--- src/rtl/tt_pkg.sv ---
// Shared types and constants for the 3-input truth-table sweep reader.
package tt_pkg;

  typedef enum logic [1:0] {
    ST_IDLE,
    ST_SETTLE,
    ST_SAMPLE,
    ST_FINISH
  } tt_state_e;

  localparam int unsigned NUM_COMBOS = 8;

  localparam int unsigned IN1_BIT = 2;
  localparam int unsigned IN2_BIT = 1;
  localparam int unsigned IN3_BIT = 0;

  // Combination 000 lands in the MSB so codes read like the netlist hex names.
  function automatic logic [2:0] tt_bit_pos(input logic [2:0] k);
    return 3'(NUM_COMBOS - 1) - k;
  endfunction

endpackage

--- src/rtl/tt_sample_window.sv ---
// Per-combination sample window: sample counter, last-sample pass-through and
// comparison of every later sample against the first one in the window.
module tt_sample_window #(
  parameter int unsigned SAMPLE_CYCLES = 2
) (
  input  logic clk,
  input  logic rst_n,
  input  logic clear,
  input  logic en,
  input  logic din,
  output logic last_sample,
  output logic sample_bit,
  output logic differs
);

  logic [7:0] cnt;
  logic       first_q;

  assign last_sample = en && (cnt == 8'(SAMPLE_CYCLES - 1));
  // The recorded value is the one sampled on the closing edge of the window.
  assign sample_bit  = din;
  assign differs     = en && (cnt != '0) && (din != first_q);

  always_ff @(posedge clk or negedge rst_n) begin
    if (!rst_n) begin
      cnt     <= '0;
      first_q <= 1'b0;
    end else if (clear) begin
      cnt <= '0;
    end else if (en) begin
      if (cnt == '0) first_q <= din;
      cnt <= cnt + 8'd1;
    end
  end

endmodule

--- src/rtl/tt_sweep_reader.sv ---
// Sweeps all eight input combinations into a combinational CUT and assembles
// the 8-bit truth-table code, flagging instability inside sample windows.
module tt_sweep_reader
  import tt_pkg::*;
#(
  parameter int unsigned SETTLE_CYCLES = 4,
  parameter int unsigned SAMPLE_CYCLES = 2,
  parameter logic [7:0]  EXPECTED      = 8'h89
) (
  input  logic       clk,
  input  logic       rst_n,
  input  logic       start,
  input  logic       abort,
  input  logic       dut_out,
  output logic [2:0] dut_in,
  output logic       busy,
  output logic       done,
  output logic [7:0] tt_code,
  output logic       match,
  output logic       unstable
);

  tt_state_e  state;
  logic [7:0] settle_cnt;
  logic [2:0] k;
  logic [7:0] shreg;
  logic       unst;

  logic win_clear, win_en, win_last, win_bit, win_diff;

  assign busy   = (state != ST_IDLE);
  assign dut_in = k;

  assign win_en    = (state == ST_SAMPLE);
  assign win_clear = (state == ST_SETTLE) && !abort &&
                     (settle_cnt == 8'(SETTLE_CYCLES - 1));

  tt_sample_window #(
    .SAMPLE_CYCLES(SAMPLE_CYCLES)
  ) u_window (
    .clk        (clk),
    .rst_n      (rst_n),
    .clear      (win_clear),
    .en         (win_en),
    .din        (dut_out),
    .last_sample(win_last),
    .sample_bit (win_bit),
    .differs    (win_diff)
  );

  always_ff @(posedge clk or negedge rst_n) begin
    if (!rst_n) begin
      state      <= ST_IDLE;
      settle_cnt <= '0;
      k          <= '0;
      shreg      <= '0;
      unst       <= 1'b0;
      done       <= 1'b0;
      tt_code    <= '0;
      match      <= 1'b0;
      unstable   <= 1'b0;
    end else begin
      done <= 1'b0;
      case (state)
        ST_IDLE: begin
          if (start) begin
            state      <= ST_SETTLE;
            settle_cnt <= '0;
            k          <= '0;
            shreg      <= '0;
            unst       <= 1'b0;
          end
        end
        ST_SETTLE: begin
          if (abort) begin
            state <= ST_IDLE;
            k     <= '0;
          end else if (win_clear) begin
            state <= ST_SAMPLE;
          end else begin
            settle_cnt <= settle_cnt + 8'd1;
          end
        end
        ST_SAMPLE: begin
          if (abort) begin
            state <= ST_IDLE;
            k     <= '0;
          end else begin
            unst <= unst | win_diff;
            if (win_last) begin
              shreg <= {shreg[6:0], win_bit};
              if (k == 3'(NUM_COMBOS - 1)) begin
                state <= ST_FINISH;
              end else begin
                k          <= k + 3'd1;
                settle_cnt <= '0;
                state      <= ST_SETTLE;
              end
            end
          end
        end
        ST_FINISH: begin
          tt_code  <= shreg;
          unstable <= unst;
          match    <= (shreg == EXPECTED);
          done     <= 1'b1;
          state    <= ST_IDLE;
        end
        default: state <= ST_IDLE;
      endcase
    end
  end

endmodule

--- config.mk ---
export PLATFORM = asap7
export DESIGN_NAME = tt_sweep_reader
export DESIGN_NICKNAME = d
export VERILOG_FILES = /design/src/rtl/tt_pkg.sv /design/src/rtl/tt_sample_window.sv /design/src/rtl/tt_sweep_reader.sv
export SDC_FILE = /design/constraint.sdc
export NUM_CORES = 1
export LEC_CHECK = 0
export ABC_AREA = 1
export BUFFER_PORTS_ARGS = -buffer_cell BUFx2_ASAP7_75t_R
export CAP_MARGIN = 20
export CORE_ASPECT_RATIO = 0.5
export CORE_UTILIZATION = 55
export CORNER = WC
export CTS_CLUSTER_SIZE = 30
export DETAILED_ROUTE_END_ITERATION = 8
export PLACE_DENSITY = 0.88
export REMOVE_ABC_BUFFERS = 1
export SKIP_CTS_REPAIR_TIMING = 1
export SLEW_MARGIN = 20
export SYNTH_ARGS = -nofsm -noshare
export SYNTH_HDL_FRONTEND = slang
export SYNTH_HIERARCHICAL = 1
export SYNTH_MINIMUM_KEEP_SIZE = 0
export SYNTH_SLANG_ARGS = --single-unit
--- constraint.sdc ---
# times in ps, capacitances in fF
create_clock -name clk -period 530 [get_ports clk]
set_input_delay 26.5 -clock clk [delete_from_list [all_inputs] [get_ports clk]]
set_output_delay 26.5 -clock clk [all_outputs]
set_load 1 [all_outputs]
-- Yosys cells after proc, flatten, opt, wreduce, memory -nomap -nowiden
Cells that the tools add are included.
- add/sub/neg operators: 3
- multiply operators: 0
- divide/modulo/power cells: 0
- order comparisons: 0
- eq/ne operators: 18
- shifts and indexed selects: 0
- multiplexer cells: 29
- bitwise gates (word level): 2
- reductions and logical operators: 19
- operators with widths (operator ; number):
    $mux 8 ; 10
    $pmux 8 s3 ; 1
    $add 8x1->8 const B ; 2
    $pmux 8 s2 ; 1
    $mux 3 ; 5
    $ne 2x2->1 const B ; 7
    $mux 2 ; 6
    $pmux 3 s3 ; 1
    $reduce_and 3->1 ; 3
    $eq 8x1->1 const B ; 1
    $eq 8x2->1 const B ; 1
    $eq 8x8->1 const B ; 1
    $logic_not 8->1 ; 1
    $pmux 2 s4 ; 1
    $reduce_bool 8->1 ; 1
    $reduce_and 7->1 ; 1
    $ne 3x3->1 const B ; 2
    $reduce_bool 2->1 ; 3
    $logic_and 1x1->1 ; 5
    $reduce_and 5->1 ; 1
    $eq 2x2->1 const B ; 2
    $reduce_and 4->1 ; 1
    $add 3x1->3 const B ; 1
    $eq 3x3->1 const B ; 1
    10 further kinds ; 12
- bits in registers: 42
- latch bits: 0
- RAM bits: 0
- ROM bits: 0
- bits of input ports: 5
- output and inout port bits: 15
- word-level logic and storage cells: 82
- memories kept: 0

-- Logic depth before layout (Yosys ltp)
Gate-level depths: netlist (run 1).
- depth in word-level cells: 6
- depth in mapped cells: 14
- mapped depth without buffers: 12

-- Hierarchy
The synthesis (run 1) kept the hierarchy.
- modules (own cells, without submodules) (module ; times used ; cells an instance ; area each (um^2) ; sequential area each (um^2)):
    tt_sweep_reader ; 1 ; 221 ; 29.393 ; 12.510
    tt_sample_window ; 1 ; 65 ; 8.952 ; 3.412

-- Least setup slack after synthesis (run 1)
OpenSTA, ideal clock, no wires.
- path kind: register to register
- from: reg state[1]
- to: reg shreg[6]
- library setup time: 34.0 ps
- data arrival time: 507.7 ps
- data required time: 496.0 ps
- slack: -11.6 ps
- stages on the path, launching flop included: 14
- path buffers: 3
- period minus slack after synthesis: 541.6 ps
- cells stage by stage: DFFASRHQNx1 -> BUFx12f -> NOR2x2 -> BUFx6f -> INVx3 -> NOR2x2 -> INVx2 -> NOR2x1 -> INVx1 -> NAND2x1 -> OAI21x1 -> BUFx6f -> NOR2x1 -> AO21x2
- longest elaborated chain between the ends: 4
- elaborated cells between the ends (all ways): 9
- classes of those cells: eq/ne (4); mux (1); reduce/logical (4)
- RTL lines (element ; RTL line ; text):
    from (decl) ; tt_sweep_reader.sv:23 ; tt_state_e state;
    from (signal assigned) ; tt_sweep_reader.sv:53 ; state <= ST_IDLE;
    from (signal assigned) ; tt_sweep_reader.sv:67 ; state <= ST_SETTLE;
    from (signal assigned) ; tt_sweep_reader.sv:76 ; state <= ST_IDLE;
    $eq 2x2->1 ; tt_sweep_reader.sv:34 ; assign win_en = (state == ST_SAMPLE);
    via win_en ; tt_sweep_reader.sv:29 ; logic win_clear, win_en, win_last, win_bit, win_diff;
    $logic_and 1x1->1 ; tt_sample_window.sv:19 ; assign last_sample = en && (cnt == 8'(SAMPLE_CYCLES - 1));
    via win_last ; tt_sweep_reader.sv:29 ;
    $ne 2x2->1 (no line) ; - ;
    $reduce_and 4->1 (no line) ; - ;
    to (signal assigned) ; tt_sweep_reader.sv:91 ; shreg <= {shreg[6:0], win_bit};
    to (decl) ; tt_sweep_reader.sv:26 ; logic [7:0] shreg;
The timed path passes the listed nets, and every way through them passes these cells.
A chain may end at the register's enable or synchronous reset.

-- Final worst setup path (run 1)
- from: reg u_window.cnt[2]
- to: reg shreg[6]
- longest elaborated chain between the ends: 4
- RTL lines (element ; RTL line ; text):
    from (decl) ; tt_sample_window.sv:16 ; logic [7:0] cnt;
    from (signal assigned) ; tt_sample_window.sv:32 ; cnt <= cnt + 8'd1;
    $eq 8x1->1 ; tt_sample_window.sv:19 ;
    $logic_and 1x1->1 ; tt_sample_window.sv:19 ;
    via win_last ; tt_sweep_reader.sv:29 ;
    $ne 2x2->1 (no line) ; - ;
    $reduce_and 4->1 (no line) ; - ;
The timed path passes the listed nets, and every way through them passes these cells.

==> impl_metrics.py, run 1 <==
metrics = {
    "status": {
        "status": "finished clean",
    },
    "timing": {
        "hold_viol": 0,
        "period_share_pct": 94.8,
        "tns_ps": 0,
        "setup_viol": 0,
        "drv_slew": 0,
        "min_period_ps": 502,
        "clock_skew_ps": 6.58,
        "worst_slew_pin_slew_ps": 220,
        "fmax_mhz": 1990,
        "rsz0062_at_grt": "false",
        "max_slew_margin_pct": 31.2,
    },
    "critical_path": {
        "path_max_fanout": 17,
        "cp.arrival_ps": 557,
        "cp-end-kind": "flip-flop",
        "cp-start-kind": "flip-flop",
        "crit_type": "reg2reg",
        "worstPathRequired_ps": 585,
        "regToRegSetupSlack_ps": 28,
    },
    "placement": {
        "dp_hpwl_microns": 479,
        "port_buffers": 19,
        "placed_cell_area_sq_um": 42.3,
        "place_congestion": 0.525,
    },
    "grt": {
        "m2_usage_pct": 15.7,
        "grt_pass1_wl_microns": 1070,
        "busiest_layer": "M3",
        "grt_max_degree": 31,
        "groute.usage.overall_pct": 7.54,
        "grt.overflow.total": 0,
        "grt_pass1_vias": 2468,
        "gr-usage-m4_pct": 1.65,
        "m3_usage_pct": 16.9,
    },
    "pwr": {
        "power.leakage_uw": 0.452,
        "vdd_drop_max_uv": 2150,
        "pwr_density_cell_nw_per_um2": 5620,
    },
    "floorplan": {
        "die_width_microns": 13.8,
        "io_pins": 20,
        "initial_core_util_pct": 57.4,
        "die_y_microns": 7.90,
        "rows": 21,
        "coreArea_sq_um": 66.7,
        "die_area_sq_um": 109,
    },
    "routing": {
        "routed_via_density": 6.22,
        "dr.pass1.iters": 3,
        "antenna_left": 0,
        "wirelength_microns": 613,
        "drcViolationCount": 0,
        "drt_iter0_drc": 56,
        "post_drt_wl_per_cell_microns": 1.53,
        "vias": 2493,
    },
    "synth": {
        "synth.avg_cell_area_sq_um": 0.134,
        "ys_types": 32,
        "synthCells": 286,
        "syn_area_sq_um": 38.3,
        "async_flop_share_pct": 100,
        "synth_top_area_share_pct": 41.5,
        "yosysSeqAreaShare_pct": 41.5,
        "synthTopCellsByArea": "DFFASRHQNx1 (42%), OAI21x1 (11%), NOR2x1 (8.9%)",
        "yosysWarnings": 33,
        "synth_area_leader_cell": "DFFASRHQNx1",
        "synthFlopType": "DFFASRHQNx1",
        "ys_seq_elements": 42,
    },
    "clocking": {
        "clk_pin_slew_ps": 40,
        "numClockSinks": 42,
        "cts_max_path_buffers": 2,
        "cts-htree-levels": 2,
        "clk_latency_ps": 83,
        "cts-buffers-inserted": 5,
        "cts_tree": "built",
        "root_buffer": "BUFx4",
    },
    "final_layout": {
        "num-fill-cells": 317,
        "diodes": 0,
        "area_growth_pct": 13.8,
        "final_layout_size_suffix_gt1_share_pct": 21.7,
        "final_area_sq_um": 43.6,
        "layout.nets": 363,
    },
    "min_path": {
        "hp-class": "in2reg",
    },
    "flow_run": {
        "drv_cap": 0,
    },
}
==> state kept, by name, indices dropped and copies added, names as in the netlist <==
signal / count
u_window/first_q: 1
settle_cnt: 8
state: 2
match: 1
u_window/cnt: 8
done: 1
unstable: 1
dut_in: 3
tt_code: 8
unst: 1
shreg: 8
==> kinds of logic after synthesis <==
logic type / count (synthesis) / synth area share, %
xor+xnor: 3 / 1.25
compound gates: 72 / 20.7
buf+inv: 59 / 8.78
simple gates: 108 / 27.5
other cells: 2 / 0.228
flops: 42 / 41.5
==> layer usage <==
metal	wire (microns)	part of all wire, %
M3	321	52
M7	0	0
M6	0	0
M5	21	3.4
M2	232	38
M4	38	6.2
==> Yosys cell counts (5+ instances only) <==
library cell  count
OA21x2            6
AND2x2            6
OAI21x1          36
AOI21x1           6
AO21x1           19
DFFASRHQNx1      42
NAND2x2           5
INVx1            46
NOR2x1           39
NOR2x2            5
AND3x1            5
NAND2x1          33
==> critical path, stage by stage, from the launching register on <==
cell         delay (ps)
DFFASRHQNx1         126
NAND2x1              40
NOR2x1               31
NAND2x1              38
NOR2x1               30
INVx1                39
NAND2x1              31
OAI21x1              69
AO21x2               68
==> cells in the final DEF, fill, tap and decap left out, types with 6 or more instances in the layout <==
cell,instances
AND2x2,6
AO21x1,19
AOI21x1,6
BUFx2,33
DFFASRHQNx1,42
INVx1,46
NAND2x1,33
NOR2x1,39
OA21x2,6
OAI21x1,36
TIEHIx1,42
==> metrics by stage <==
stage / setup slack (ps) / utilization (%) / total power (uW) / std cells / hold WS [ps]
2_1_floorplan: -46.7 / - / 178 / 319 / -1.75
3_3_place_gp: 46.0 / 63.4 / 197 / 387 / 72.3
6_report: 27.8 / 65.4 / 245 / 401 / 8.85
5_1_grt: 10.5 / 65.4 / 255 / 401 / 6.07
4_1_cts: 28.3 / 64.7 / 245 / 395 / -26.1
3_5_place_dp: 33.6 / 63.4 / 199 / 387 / 73.6
==> path summary, 6_finish.rpt <==
kind,start,depth (start not counted),to
worst min register to register,unst,1,unst
max in group asynchronous,rst_n,4,settle_cnt[7]
worst max-delay path,u_window/cnt[2],8,shreg[6]
worst max register to register,u_window/cnt[2],8,shreg[6]
min in group asynchronous,rst_n,3,u_window/cnt[3]
worst min-delay path,dut_out,4,u_window/first_q
==> power by group <==
part | internal, uW | switching, uW
Combinational | 40.5 | 81.2
Sequential | 64.8 | 11.8
Clock | 21.9 | 24.6
==> layout make-up <==
class                           count  area [sq um]  area share (%)
Timing Repair Buffer               32          2.33            5.35
Clock buffer                        7         0.787            1.80
Tap cell                           42          1.22            2.81
Inverter                           52          2.45            5.61
Clock inverter                      1         0.102           0.234
Tie cell                           42          1.84            4.21
Multi-Input combinational cell    183          19.0            43.5
Sequential cell                    42          15.9            36.5
No activity file was read; power rests on OpenSTA's default activity.
==> inputs of run 2 (changes only) <==
--- a/config.mk
+++ b/config.mk
@@ -5,14 +5,14 @@
 export SDC_FILE = /design/constraint.sdc
 export NUM_CORES = 1
 export LEC_CHECK = 0
-export ABC_AREA = 1
 export BUFFER_PORTS_ARGS = -buffer_cell BUFx2_ASAP7_75t_R
 export CAP_MARGIN = 20
 export CORE_ASPECT_RATIO = 0.5
-export CORE_UTILIZATION = 55
+export CORE_UTILIZATION = 54
 export CORNER = WC
 export CTS_CLUSTER_SIZE = 30
 export DETAILED_ROUTE_END_ITERATION = 8
+export GPL_TIMING_DRIVEN = 0
 export PLACE_DENSITY = 0.88
 export REMOVE_ABC_BUFFERS = 1
 export SKIP_CTS_REPAIR_TIMING = 1
==> run 2 against run 1 <==
Compared with the run above: the run now ends with negative hold slack, negative setup slack unresolved; critical path type unchanged; first-iteration DRC count grew 50%; largest power group unchanged; combinational power grew 25%; register-to-register slack lost 29 ps; sequential share of layout area grew 2.5 points.
==> impl_metrics.py, run 2 <==
metrics = {
    "clocking": {
        "clk_latency_ps": 82,
        "cts-htree-levels": 2,
        "clk_pin_slew_ps": 37,
        "cts_max_path_buffers": 2,
        "root_buffer": "BUFx4",
        "numClockSinks": 42,
        "cts_tree": "built",
        "cts-buffers-inserted": 5,
    },
    "routing": {
        "vias": 2546,
        "routed_via_density": 6.98,
        "drt_iter0_drc": 84,
        "post_drt_wl_per_cell_microns": 1.75,
        "drcViolationCount": 0,
        "wirelength_microns": 638,
        "dr.pass1.iters": 4,
        "antenna_left": 0,
    },
    "synth": {
        "synth_area_leader_cell": "DFFASRHQNx1",
        "synth_top_area_share_pct": 46.9,
        "synth-simple-area-share_pct": 26.0,
        "synthMostInstantiatedCell": "DFFASRHQNx1",
        "netlist_top_cells_count": "DFFASRHQNx1 (42), INVx1 (36), NAND2x1 (17)",
        "syn_area_sq_um": 34.0,
        "synthCells": 238,
        "synthAdderAreaFrac_pct": 0.386,
        "synth-compound-area-share_pct": 16.7,
        "synthFlopType": "DFFASRHQNx1",
        "yosysWarnings": 33,
        "ys_seq_elements": 42,
        "ys_types": 38,
        "async_flop_share_pct": 100,
        "synthTopCellsByArea": "DFFASRHQNx1 (47%), INVx1 (4.6%), NAND2x1 (4.4%)",
        "synthXorXnorAreaFrac_pct": 1.89,
        "synth_comb_area_leader": "simple AND/OR/NAND/NOR gates",
        "yosysSeqAreaShare_pct": 46.9,
        "synth.avg_cell_area_sq_um": 0.143,
    },
    "floorplan": {
        "io_pins": 20,
        "initial_core_util_pct": 56.3,
        "die_area_sq_um": 101,
        "coreArea_sq_um": 60.4,
        "die_y_microns": 7.61,
        "rows": 20,
        "die_width_microns": 13.2,
    },
    "timing": {
        "fmax_mhz": 1880,
        "max_slew_margin_pct": 58.6,
        "holdWs_ps": -0.955,
        "period_share_pct": 100,
        "drv_slew": 0,
        "clock_skew_ps": 5.08,
        "setup_ws_ps": -0.830,
        "worst_slew_pin_slew_ps": 133,
        "min_period_ps": 531,
        "setup_viol": 2,
        "hold_viol": 2,
    },
    "grt": {
        "grt_pass1_wl_microns": 980,
        "grt.overflow.total": 0,
        "grt_pass1_vias": 2149,
        "grt_max_degree": 43,
        "groute.usage.overall_pct": 7.36,
    },
    "final_layout": {
        "postLayoutCoreUtil_pct": 67.7,
        "num-fill-cells": 278,
        "layout_common_cells": "BUFx2 (44), DFFASRHQNx1 (42), TIEHIx1 (42)",
        "final_layout_size_suffix_gt1_share_pct": 31.4,
        "area_growth_pct": 20.3,
        "mostFrequentLayoutCell": "BUFx2",
        "diodes": 0,
        "layout.nets": 329,
    },
    "placement": {
        "post-place-ws_ps": -104,
        "place_congestion": 0.581,
        "dp_hpwl_microns": 422,
        "port_buffers": 19,
    },
    "status": {
        "status": "finished with violations",
        "failed_checks": "negative hold slack, negative setup slack",
    },
    "critical_path": {
        "worstPathRequired_ps": 583,
        "cp.arrival_ps": 583,
        "path_max_fanout": 7,
        "cp-end-kind": "flip-flop",
        "crit_type": "reg2reg",
        "cp-start-kind": "flip-flop",
    },
    "pwr": {
        "vdd_drop_max_uv": 4770,
        "power.leakage_uw": 0.411,
        "pwr_density_cell_nw_per_um2": 7480,
        "power_uw": 305,
    },
    "min_path": {
        "hp-class": "in2async",
    },
    "flow_run": {
        "drv_cap": 0,
    },
}
## run 2: changes by cell type in the layout (fill, tap and decap cells not counted), sizes merged, moves of 6 or more
cell,previous run,this run
OR4,0,6
NOR2,44,7
INV,53,39
AND3,8,17
AO221,0,6
OR3,2,14
OAI21,36,11
NAND2,38,19
OA21,6,13
AO21,20,10
AND4,2,11
BUF,39,55
## run 2: power breakdown
part / internal, uW / total, uW / switching [uW]
clock: 21.9 / 46.2 / 24.3
sequential: 85.9 / 107 / 21.1
combinational: 76.9 / 152 / 75.0
## run 2: cell families (layout without fill, tap and decap cells)
group | count (synthesis) | after routing
simple gates | 93 | 93
compound gates | 49 | 49
buf+inv | 47 | 94
flops | 42 | 42
xor+xnor | 4 | 4
other cells | 2 | 42
fa+ha+maj | 1 | 1
## run 2: final timing paths
path | start | end | slack (ps) | depth (start not counted)
max | state[1] | dut_in[1] | -0.8 | 10
min | rst_n | settle_cnt[0] | -1 | 3
max reg2reg | state[1] | dut_in[1] | -0.8 | 10
min reg2reg | shreg[7] | shreg[7] | 89 | 1
max in group asynchronous | rst_n | u_window/cnt[3] | 400 | 4
min in group clk | abort | dut_in[1] | 16 | 4
## run 2: metal layers
layer | vias to the layer above | wire (microns) | GRT usage, %
M4 | 23 | 68 | 2.25
M1 | 956 | - | -
M3 | 212 | 336 | 15.3
M7 | - | 0 | 0
M2 | 1355 | 210 | 16.0
M6 | 0 | 0 | 0
M5 | 0 | 23 | 2.70
## run 2: metrics by stage
stage / cell area (sq um) / std cells / setup TNS (ps)
after CTS: 38.5 / 338 / -1876
after detailed placement: 37.6 / 330 / -1796
after floorplan: 34.8 / 269 / -732
after global routing: 40.9 / 365 / -72.4
after global placement: 37.3 / 328 / -1629
final: 40.9 / 365 / -1.60
## run 2: final cells by class
type	count	area, sq um	share of cell area, %
Inverter	38	1.79	4.39
Sequential cell	42	15.9	39.0
Clock inverter	1	0.102	0.250
Timing Repair Buffer	48	3.78	9.24
Clock buffer	7	0.787	1.93
Tie cell	42	1.84	4.50
Tap cell	40	1.17	2.86
Multi-Input combinational cell	147	15.5	37.9
## run 2: critical path: stages (launching register included)
cell and delay (ps):
DFFASRHQNx1 122, BUFx6f 46, INVx5 15, NAND2x2 25, INVx3 23, AND4x2 56
AND3x4 45, AO21x1 41, NAND2x1 28, OR5x1 82, OAI21x1 15
==> inputs of run 3 (changes only) <==
--- a/config.mk
+++ b/config.mk
@@ -22,3 +22,4 @@
 export SYNTH_HIERARCHICAL = 1
 export SYNTH_MINIMUM_KEEP_SIZE = 0
 export SYNTH_SLANG_ARGS = --single-unit
+export TNS_END_PERCENT = 1
==> run 3 against run 2 <==
Compared with the run above: the run still ends with negative hold slack, negative setup slack unresolved; register-to-register slack is essentially flat; utilization shrank 0.48 points; count of clock-buffer cells in the layout is the same; wire length is 1.4% lower; setup slack lost 0.067 ps; total power fell by 1.2%; via count shrank 1.6%; final cell count down 1.1%; flip-flop and latch count did not move; sequential share of layout area increased by 0.28 points; clock skew down 0.16 ps; combinational power hardly changed; largest power group unchanged.
==> impl_metrics.py, run 3 (synthesized netlist as in run 2, its figures left out) <==
metrics = {
    "timing": {
        "drv_slew": 0,
        "holdWs_ps": -0.942,
        "fmax_mhz": 1880,
        "worst_slew_pin_slew_ps": 135,
        "hold_viol": 2,
        "rsz0062_at_grt": "true",
        "clock_skew_ps": 4.92,
        "period_share_pct": 100,
        "setup_viol": 2,
        "setup_ws_ps": -0.897,
        "min_period_ps": 531,
        "max_slew_margin_pct": 57.8,
    },
    "floorplan": {
        "initial_core_util_pct": 56.3,
        "io_pins": 20,
        "die_area_sq_um": 101,
        "die_width_microns": 13.2,
        "rows": 20,
        "coreArea_sq_um": 60.4,
        "die_y_microns": 7.61,
    },
    "routing": {
        "antenna_left": 0,
        "routed_via_density": 6.94,
        "wirelength_microns": 629,
        "dr.pass1.iters": 4,
        "drcViolationCount": 0,
        "post_drt_wl_per_cell_microns": 1.74,
        "drt_iter0_drc": 60,
        "vias": 2504,
    },
    "pwr": {
        "clock_power_share_pct": 15.3,
        "power_frac_comb_pct": 49.3,
        "p_sw_uw": 119,
        "p_int_uw": 182,
        "seq_power_share_pct": 35.4,
        "power_uw": 302,
        "pwr_density_cell_nw_per_um2": 7440,
        "vdd_drop_max_uv": 4750,
        "switching_share_pct": 39.5,
        "power.leakage_uw": 0.406,
    },
    "critical_path": {
        "path_max_fanout": 8,
        "crit_type": "reg2reg",
        "regToRegSetupSlack_ps": -0.9,
        "worstPathRequired_ps": 607,
        "reg2regPathDepth": 10,
        "worstReg2RegStart": "state[1]",
        "cp-start-kind": "flip-flop",
        "cp-end-kind": "flip-flop",
        "r2r_end": "settle_cnt[5]",
        "cp.arrival_ps": 608,
    },
    "clocking": {
        "cts_tree": "built",
        "root_buffer": "BUFx4",
        "cts-htree-levels": 2,
        "clk_latency_ps": 83,
        "clk_pin_slew_ps": 37,
        "cts_max_path_buffers": 2,
        "cts-buffers-inserted": 5,
        "numClockSinks": 42,
    },
    "status": {
        "status": "finished with violations",
        "failed_checks": "negative hold slack, negative setup slack",
    },
    "final_layout": {
        "area_growth_pct": 19.4,
        "multi_input_area_sq_um": 15.5,
        "layout.area.seq_sq_um": 15.9,
        "layout_common_cells": "DFFASRHQNx1 (42), TIEHIx1 (42), BUFx2 (40)",
        "layout.nets": 325,
        "num-fill-cells": 283,
        "final_cells": 361,
        "diodes": 0,
        "final_layout_size_suffix_gt1_share_pct": 30.5,
    },
    "grt": {
        "grt_max_degree": 43,
        "grt_pass1_wl_microns": 980,
        "groute.usage.overall_pct": 7.36,
        "grt.overflow.total": 0,
        "grt_pass1_vias": 2149,
    },
    "min_path": {
        "hp-class": "in2async",
    },
    "flow_run": {
        "drv_cap": 0,
    },
    "placement": {
        "dp.cells": 330,
        "place_congestion": 0.581,
        "port_buffers": 19,
        "dp_hpwl_microns": 422,
    },
}
## run 3: cell type report
cell class,count,share of cell area [%]
Timing Repair Buffer,44,8.59
Clock inverter,1,0.252
Clock buffer,7,1.94
Inverter,38,4.42
Tie cell,42,4.53
Multi-Input combinational cell,147,38.1
Tap cell,40,2.88
Sequential cell,42,39.3
## run 3: how the worst max path moves through the flow
stage | start | to | slack [ps] | cells after the start
3_3_place_gp | state[1] | shreg[0] | -93 | 10
2_1_floorplan | state[1] | shreg[0] | -50 | 10
4_1_cts | state[1] | shreg[0] | -106 | 10
5_1_grt | state[1] | dut_in[1] | -13 | 10
3_5_place_dp | state[1] | shreg[0] | -104 | 10
6_report | state[1] | settle_cnt[5] | -0.9 | 10
## run 3: power groups by stage
stage	Combinational [uW]	Sequential, uW	Clock (uW)
floorplan	100	110	0
global placement	122	113	0
detailed placement	126	114	0
CTS	127	112	46.3
global route	154	108	49.0
finish	149	107	46.3
## run 3: worst max-delay path: stages, from the launching register on
cell	delay, ps
DFFASRHQNx1	121
BUFx6f	46
INVx5	16
NAND2x2	26
INVx3	23
AND4x2	55
AND3x4	45
INVx2	14
OA211x2	52
OR3x2	71
AO221x1	53
## run 3: layer usage
| layer | GRT usage, % | vias up | wire length [microns] |
|---|---|---|---|
| M3 | 15.3 | 198 | 334 |
| M6 | 0 | 0 | 0 |
| M4 | 2.25 | 19 | 68 |
| M2 | 16.0 | 1339 | 205 |
| M7 | 0 | - | 0 |
| M1 | - | 948 | - |
| M5 | 2.70 | 0 | 20 |
## run 3: through the flow
stage	instance area, sq um	setup WS (ps)	TNS, ps	util, %
2_1_floorplan	34.8	-50.1	-732	-
3_3_place_gp	37.3	-93.0	-1629	61.9
3_5_place_dp	37.6	-104	-1796	62.3
4_1_cts	38.5	-106	-1876	63.8
5_1_grt	40.6	-12.5	-85.3	67.2
6_report	40.6	-0.897	-1.32	67.2
